==> src/rtl/cnn_pkg.sv <==
// Shared definitions for the reconfigurable CNN datapath.
// LANES       : number of parallel lanes a word carries.
// lane_idx_t  : index of one lane within a word.
// ser_state_t : control state of the lane serializer.
package cnn_pkg;
  localparam int LANES = 4;

  typedef logic [1:0] lane_idx_t;

  typedef enum logic {
    IDLE  = 1'b0,
    SHIFT = 1'b1
  } ser_state_t;
endpackage

==> src/rtl/serializer_ctrl.sv <==
// Control path of the lane serializer: FSM, lane counter and last-lane register.
// Ports:
//   clk, rst_n   clock, asynchronous active-low reset
//   cfg_lanes    active lanes minus one, taken only when a word is captured
//   in_valid     upstream word valid
//   out_ready    downstream accepts the current beat
//   in_ready     a word can be captured this cycle
//   capture      a word is captured at the next rising edge (hold-register load)
//   out_valid    a serial beat is presented
//   out_last     current beat is the final active lane of the word
//   lane         current lane select
//   state        FSM state, exported for observation
//
// Handshake semantics (both sides): a transfer happens on a rising edge where
// valid and ready are both high; a valid source keeps its data stable until
// that edge.
module serializer_ctrl
  import cnn_pkg::*;
(
  input  logic       clk,
  input  logic       rst_n,
  input  lane_idx_t  cfg_lanes,
  input  logic       in_valid,
  input  logic       out_ready,
  output logic       in_ready,
  output logic       capture,
  output logic       out_valid,
  output logic       out_last,
  output lane_idx_t  lane,
  output ser_state_t state
);

  ser_state_t state_d;
  lane_idx_t  lane_d;
  lane_idx_t  last_idx;
  lane_idx_t  last_idx_d;
  logic       beat;

  always_ff @(posedge clk or negedge rst_n) begin
    if (!rst_n) begin
      state    <= IDLE;
      lane     <= '0;
      last_idx <= '0;
    end else begin
      state    <= state_d;
      lane     <= lane_d;
      last_idx <= last_idx_d;
    end
  end

  always_comb begin
    state_d    = state;
    lane_d     = lane;
    last_idx_d = last_idx;

    out_valid  = (state == SHIFT);
    out_last   = out_valid && (lane == last_idx);
    beat       = out_valid && out_ready;
    // The last beat of a word frees the hold registers in the same cycle,
    // so a waiting word is taken with no bubble (out_ready -> in_ready path).
    in_ready   = (state == IDLE) || (beat && out_last);
    capture    = in_valid && in_ready;

    if (capture) begin
      state_d    = SHIFT;
      lane_d     = '0;
      last_idx_d = cfg_lanes;
    end else if (beat) begin
      if (out_last) begin
        state_d = IDLE;
        lane_d  = '0;
      end else begin
        lane_d = lane + 2'd1;
      end
    end
  end

endmodule

==> src/rtl/lane_serializer.sv <==
// Parallel-to-serial stage: captures a four-lane word and emits its active
// lanes one per accepted beat, lane 0 first.
// Ports:
//   clk, rst_n              clock, asynchronous active-low reset
//   cfg_lanes               active lanes minus one, sampled at word capture
//   in_valid / in_ready     upstream word handshake
//   in_data_0 .. in_data_3  parallel lanes
//   out_valid / out_ready   downstream beat handshake
//   out_data                value of the current lane
//   out_lane                index of the current lane
//   out_last                current beat is the final active lane
module lane_serializer
  import cnn_pkg::*;
#(
  parameter int DataWidth = 8
) (
  input  logic                 clk,
  input  logic                 rst_n,
  input  logic [1:0]           cfg_lanes,
  input  logic                 in_valid,
  output logic                 in_ready,
  input  logic [DataWidth-1:0] in_data_3,
  input  logic [DataWidth-1:0] in_data_2,
  input  logic [DataWidth-1:0] in_data_1,
  input  logic [DataWidth-1:0] in_data_0,
  output logic                 out_valid,
  input  logic                 out_ready,
  output logic [DataWidth-1:0] out_data,
  output logic [1:0]           out_lane,
  output logic                 out_last
);

  logic [DataWidth-1:0] hold [LANES];
  logic                 capture;
  lane_idx_t            lane;
  ser_state_t           state;

  serializer_ctrl u_ctrl (
    .clk       (clk),
    .rst_n     (rst_n),
    .cfg_lanes (cfg_lanes),
    .in_valid  (in_valid),
    .out_ready (out_ready),
    .in_ready  (in_ready),
    .capture   (capture),
    .out_valid (out_valid),
    .out_last  (out_last),
    .lane      (lane),
    .state     (state)
  );

  always_ff @(posedge clk or negedge rst_n) begin
    if (!rst_n) begin
      for (int i = 0; i < LANES; i++) hold[i] <= '0;
    end else if (capture) begin
      hold[0] <= in_data_0;
      hold[1] <= in_data_1;
      hold[2] <= in_data_2;
      hold[3] <= in_data_3;
    end
  end

  // Output is forced to zero outside SHIFT so stale words never leak out.
  assign out_data = (state == SHIFT) ? hold[lane] : '0;
  assign out_lane = lane;

endmodule

==> config.mk <==
export PLATFORM = ihp-sg13g2
export DESIGN_NAME = lane_serializer
export DESIGN_NICKNAME = d
export VERILOG_FILES = /design/src/rtl/cnn_pkg.sv /design/src/rtl/serializer_ctrl.sv /design/src/rtl/lane_serializer.sv
export SDC_FILE = /design/constraint.sdc
export NUM_CORES = 1
export LEC_CHECK = 0
export BUFFER_PORTS_ARGS = -buffer_cell sg13g2_buf_2
export CAP_MARGIN = 20
export CORE_MARGIN = 30
export CORE_UTILIZATION = 45
export DETAILED_ROUTE_END_ITERATION = 8
export GPL_TIMING_DRIVEN = 0
export PLACE_DENSITY = 0.76
export SETUP_SLACK_MARGIN = 0.1
export SLEW_MARGIN = 40
export SYNTH_ARGS = -nofsm -noshare
export SYNTH_HDL_FRONTEND = slang
export SYNTH_SLANG_ARGS = --single-unit
==> constraint.sdc <==
create_clock -name clk -period 1.4 [get_ports clk]
set_clock_uncertainty 0.1 [all_clocks]
set_input_delay 0.35 -clock clk [delete_from_list [all_inputs] [get_ports clk]]
set_output_delay 0.35 -clock clk [all_outputs]
set_load 0.01 [all_outputs]
==> metrics.txt, run 1 <==
status complete, but fails checks; failing checks setup timing; Layout Utilization a little over three fifths; post-synthesis compound-gate area fraction ~3.2%; commonest cells after routing, fill and taps aside 56 x buf_2, 34 x dfrbpq_1, 31 x mux2_1; Total Routing Usage GR between 4 and 5%; RSZ-0062 raised after global routing true; initial antenna violation count 0; starting density of the core about 46%; dpl cell area about 3800 um^2; initial drt markers between 80 and 90; Hold Path Class in -> reg; Max stage delay cell, worst path mux4_1; io pins 51; Final ANT Viol Nets 0; CTS tree built; fin nets 269; vias 1352; Final HPWL DP between 5000 and 6000 um; worst vdd ir 6.39 mV; DRT Pass-1 Iters 4; pins over their fanout limit 0; Tapcell Cnt 0; syn nets roughly 170; pwr dens 1170 nW/um^2; critical path class reg -> out; Sw Pwr between 0.001 and 0.0015 W; crit-path cells buf_8 -> buf_16 -> buf_16 -> mux4_1 -> and2_1 -> buf_2; CP Capture Type primary output; final std cells w/o fill around 230; CTS H-tree depth 3; Core Area approximately 7000 um^2; global-route wire length before repair 11200 um; Slew Viols, Final 0; Clock Power Share roughly a tenth; Clock Sinks 37; via count of the first global-routing pass about 1500; multiplexer area fraction after synthesis about 28%; delay-heaviest family, CP buffers and inverters; largest net degree at the start of global routing 9; Synth cell types 22; global placement routability congestion between 0.5 and 0.6; Sw Ratio around 24%; Required @ worst endpoint 0.95 ns; Worst Path Arrival around 1.0 ns; actual slew at the worst max-slew pin roughly 0.25 ns; Clk Latency, worst-skew pair between 0.2 and 0.25 ns; routed wire length approximately 7600 um; DR DRC count 0; Avg Synthesized Cell Area 25.1 um^2; min Tclk post-route about 1.5 ns; share of cells above drive strength 1 approximately 38%; Placed Instances 192; worst hold slack approximately 0.22 ns; Syn. warnings 1; maximum clock path buffer count 2; area delta synth->final 35.3%; register area share after synthesis 55.7%; most common cell after layout, fill and taps aside buf_2; cells after synthesis between 100 and 150; CP startpoint kind flop; Slew headroom 90.1%; Combinational Power Share roughly 45%; Largest stage delay, worst path approximately 0.21 ns; highest clock rate ~680 MHz; Die ar. approximately 21000 um^2; GRT overflow 0; final setup violation count 10; most frequent CP cell buf_16; xor/xnor cell area share of the yosys netlist less than 1%; Die W about 150 um; I/O Buffers 49; cell area after synthesis approximately 3300 um^2; CTS Buf Count 9; design area approximately 4400 um^2; Vias/cell ~5.8; crit path buf inv count 4; die height 145 um; period utilization 104%; antenna cell count 0; clk slew on worst S/H paths roughly 0.040 ns; Setup TNS -0.451 ns; simple-gate share of the synthesized area 8.80%; clock root cell buf_4; max-cap violations 0; Sequential Power Share between 40 and 50%; CP Max Fanout 5; setup ws final -0.0624 ns; # rows 22; #FFs+latches synth 37; routed len/inst between 30 and 40 um; final hold violation count 0; internal power 0.00391 W; Leakage 199 nW; largest family of logic cells by synthesized area multiplexers
[final timing paths]
kind | startpoint | end | slack (ns) | cells after the start
setup / recovery | u_ctrl.lane[0]$_DFFE_PN0P_ | out_data[4] | -0.06 | 6
hold / removal | in_data_2[6] | hold[14]$_DFFE_PN0P_ | 0.22 | 2
setup reg to reg | u_ctrl.lane[0]$_DFFE_PN0P_ | u_ctrl.out_valid$_DFFE_PN0P_ | -0.03 | 13
hold reg to reg | hold[10]$_DFFE_PN0P_ | hold[10]$_DFFE_PN0P_ | 0.22 | 1
max in group asynchronous | rst_n | hold[25]$_DFFE_PN0P_ | 0.26 | 4
min in group asynchronous | rst_n | hold[8]$_DFFE_PN0P_ | 0.37 | 2
[registers in the layout, indices dropped and copies added, names as in the netlist]
| name | cells |
|---|---|
| hold | 32 |
| u_ctrl.lane | 2 |
| u_ctrl.out_valid | 1 |
| u_ctrl.last_idx | 2 |
[stage by stage]
step           setup WS [ns]  total power, W
2_1_floorplan          0.118         0.00358
3_3_place_gp         0.00497         0.00406
3_5_place_dp          -0.278         0.00417
4_1_cts              -0.0808         0.00505
5_1_grt               -0.124         0.00544
6_report             -0.0624         0.00516
[routing by layer]
layer / global-route usage [%] / share of wire [%] / routed length, um
Metal5: 0 / 0 / 0
Metal4: 0 / 4.6 / 345
Metal3: 7.93 / 43 / 3290
Metal2: 12.2 / 52 / 3940
[cell usage after synthesis]
library cell / instances / share of area, %
buf_8: 3 / 2.2
mux4_1: 8 / 9.4
mux2_2: 2 / 1.2
a21o_1: 1 / 0.39
nor2b_1: 5 / 1.4
buf_4: 1 / 0.45
or2_2: 1 / 0.33
nand4_1: 1 / 0.33
dfrbpq_1: 37 / 56
and2_1: 10 / 2.8
nand3_1: 5 / 1.4
nor2_1: 1 / 0.22
xor2_1: 1 / 0.45
nand2b_1: 6 / 1.7
a221oi_1: 1 / 0.45
buf_1: 3 / 0.67
o21ai_1: 7 / 1.9
a21oi_2: 1 / 0.45
xnor2_1: 1 / 0.45
nand2_1: 3 / 0.67
mux2_1: 31 / 17
buf_2: 1 / 0.28
[power groups by stage]
stage               registers, W  clock network (W)  logic, W
floorplan                0.00231                  0   0.00127
global placement         0.00236                  0   0.00170
detailed placement       0.00239                  0   0.00178
CTS                      0.00238           0.000497   0.00218
global route             0.00242           0.000538   0.00249
finish                   0.00237           0.000487   0.00230
[logic make-up after synthesis]
| logic type | Yosys count |
|---|---|
| mux | 41 |
| flops | 37 |
| simple gates | 32 |
| compound gates | 10 |
| buf+inv | 8 |
| xor+xnor | 2 |
[worst reg2reg max path: stages (launching register included)]
cell      delay [ns]
dfrbpq_2        0.20
buf_8           0.08
xnor2_1         0.15
nand2_2         0.08
o21ai_1         0.13
buf_1           0.10
buf_1           0.07
buf_1           0.07
buf_1           0.06
buf_1           0.06
buf_1           0.06
buf_1           0.06
buf_1           0.06
nand2b_1        0.05
[layout make-up]
| cell class | count | area (um^2) |
|---|---|---|
| Fill cell | 352 | 2620 |
| Multi-Input combinational cell | 85 | 1340 |
| Timing Repair Buffer | 90 | 938 |
| Clock inverter | 3 | 16.3 |
| Buffer | 8 | 165 |
| Clock buffer | 9 | 131 |
| Sequential cell | 37 | 1820 |
[timing repair]
| item | in CTS | in global routing |
|---|---|---|
| pin swaps | 5 | 6 |
| resized for setup | 30 | 10 |
| hold buffers | 0 | 0 |
| endpoints found under the setup margin | 40 | 40 |
| setup buffers | 21 | 7 |
No activity file was read; power rests on OpenSTA's default activity.
==> inputs of run 2 (changes only) <==
==> constraint.sdc (replaced) <==
create_clock -name clk -period 1.8 [get_ports clk]
set_clock_uncertainty 0.1 [all_clocks]
set_input_delay 0.45 -clock clk [delete_from_list [all_inputs] [get_ports clk]]
set_output_delay 0.45 -clock clk [all_outputs]
set_load 0.01 [all_outputs]
==> metrics.txt, run 2 (synthesized netlist as in run 1, its figures left out) <==
Fill cells 381 (was 352); vias 1270 (was 1352); routed wire length 7140 um (was 7580 um); DRT Pass-1 Iters 4 (unchanged); global-route wire length before repair 10400 um (was 11200 um); Register Area 1810 um^2 (was 1820 um^2); Clock Power Share 10.3% (was 9.4%); Final ANT Viol Nets 0 (unchanged); # rows 22 (unchanged); status completed (was complete, but fails checks); GRT overflow 0 (unchanged); Top Layer Used Metal5 (was Metal4); Hold Startpoint hold[10]$_DFFE_PN0P_ (was in_data_2[6]); die height 145 um (unchanged); wire length on Metal2 3680 um (was 3940 um); Vias/cell 6.11 (was 5.83); CP Max Fanout 8 (was 5); Final HPWL DP 5710 um (unchanged); commonest cells after routing, fill and taps aside 49 x buf_2, 36 x dfrbpq_1, 31 x mux2_1 (was 56 x buf_2, 34 x dfrbpq_1, 31 x mux2_1); Sequential Power Share 50.3% (was 46.0%); pwr dens 909 nW/um^2 (was 1170 nW/um^2); starting density of the core 46.4% (unchanged); Worst Setup SP u_ctrl.lane[0]$_DFFE_PN0P_ (unchanged); Metal3 WL post-DR 3250 um (was 3290 um); Total Routing Usage GR 4.61% (was 4.91%); Post-Place Setup Slack 0.0216 ns (was -0.278 ns); Clock Sinks 37 (unchanged); Die W 145 um (unchanged); antenna cell count 0 (unchanged); actual slew at the worst max-slew pin 0.257 ns (was 0.248 ns); initial antenna violation count 0 (unchanged); highest clock rate roughly 610 MHz; CTS tree built (unchanged); RSZ-0062 raised after global routing false (was true); Sw Pwr 0.000893 W (was 0.00125 W); worst r2r src u_ctrl.last_idx[1]$_DFFE_PN0P_ (was u_ctrl.lane[0]$_DFFE_PN0P_); CP startpoint kind flop (unchanged); Core Area 7030 um^2 (unchanged); Sw Ratio 24.3% (was 24.2%); Post-CTS Hold Buffers 0 (unchanged); share of cells above drive strength 1 34.1% (was 37.9%); Required @ worst endpoint 1.25 ns (was 0.95 ns); via count of the first global-routing pass 1426 (was 1514); Clk Latency, worst-skew pair 0.22 ns (about the same); critical path class reg -> out (unchanged); setup ws final 0.172 ns (was -0.0624 ns); R2R Setup Slk 0.21 ns (was -0.03 ns); Combinational Power Share 39.5% (was 44.6%); clock root cell buf_4 (unchanged); largest net degree at the start of global routing 9 (unchanged); fin nets 245 (was 269); Leakage 213 nW (was 199 nW); max-cap violations 0 (unchanged); internal power 0.00278 W (was 0.00391 W); DR DRC count 0 (unchanged); CP Capture Type primary output (unchanged); worst vdd ir 4.83 mV (was 6.39 mV); Tapcell Cnt 0 (unchanged); initial drt markers 94 (was 87); multi-input logic area 1330 um^2 (was 1340 um^2); CTS Buf Count 9 (unchanged); final hold violation count 0 (unchanged); Largest register FFs 32 (unchanged); min Tclk post-route between 1.5 and 2 ns; period utilization approximately nine tenths; Setup TNS 0 ns (was -0.451 ns); global placement routability congestion 0.548 (unchanged); CTS H-tree depth 3 (unchanged); Slew Viols, Final 0 (unchanged); I/O Buffers 49 (unchanged); Top reg by flops hold (unchanged); most common cell after layout, fill and taps aside buf_2 (unchanged); clk slew on worst S/H paths 0.04 ns (about the same); final setup violation count 0 (was 10); Largest regs hold (32), u_ctrl.lane (2), u_ctrl.last_idx (2) (unchanged); Die ar. 21000 um^2 (unchanged); io pins 51 (unchanged); Slew headroom 89.7% (was 90.1%); maximum clock path buffer count 2 (unchanged); Hold Path Class reg -> reg (was in -> reg); Worst Path Arrival 1.08 ns (was 1.01 ns); WL Metal4 206 um (was 345 um); area delta synth->final 24.0% (was 35.3%); routed len/inst 34.3 um (was 32.7 um); pins over their fanout limit 0 (unchanged)
[run 2: per-layer routing]
metal / up-vias / GRT usage, %
Metal5: - / 0
Metal4: 2 / 0
Metal3: 38 / 7.58
Metal2: 565 / 11.3
Metal1: 665 / -
[run 2: what timing repair did]
action,CTS,global route
endpoints found under the setup margin,5,25
setup buffers,0,4
cloned,0,0
gates resized for setup,6,4
pin swaps,0,2
[run 2: layout make-up]
type	count	share of cell area, %
Clock buffer	9	3.24
Buffer	8	3.24
Timing Repair Buffer	66	15.2
Sequential cell	37	44.9
Multi-Input combinational cell	85	33.0
Clock inverter	3	0.404
[run 2: path summary, 6_finish.rpt]
check                                       end  cells after the start
max                                 out_data[4]                      6
min                        hold[10]$_DFFE_PN0P_                      1
max reg2reg                hold[15]$_DFFE_PN0P_                      6
min reg2reg                hold[10]$_DFFE_PN0P_                      1
max in group asynchronous  hold[25]$_DFFE_PN0P_                      4
min in group asynchronous   hold[8]$_DFFE_PN0P_                      2
[run 2: worst max-delay path: stages (launching register included)]
cell      delay [ns]
dfrbpq_2        0.20
buf_8           0.09
buf_4           0.11
buf_16          0.09
mux4_1          0.21
and2_1          0.08
buf_2           0.08
[run 2: power by group through the flow]
stage	clock, W	sequential (W)	combinational (W)
2_1_floorplan	0	0.00180	0.000985
3_3_place_gp	0	0.00183	0.00132
3_5_place_dp	0	0.00186	0.00138
4_1_cts	0.000387	0.00185	0.00142
5_1_grt	0.000416	0.00188	0.00157
6_report	0.000378	0.00184	0.00145
[run 2: metrics by stage]
step	utilization [%]	hold WS [ns]	std cells	instance area, um^2	total power [W]
after floorplan	-	0.199	130	3260	0.00278
after global placement	52.7	0.208	179	3700	0.00316
after detailed placement	54.0	0.211	192	3800	0.00324
after CTS	56.6	0.224	204	3980	0.00365
after global routing	57.5	0.233	208	4040	0.00387
final	57.5	0.222	208	4040	0.00367
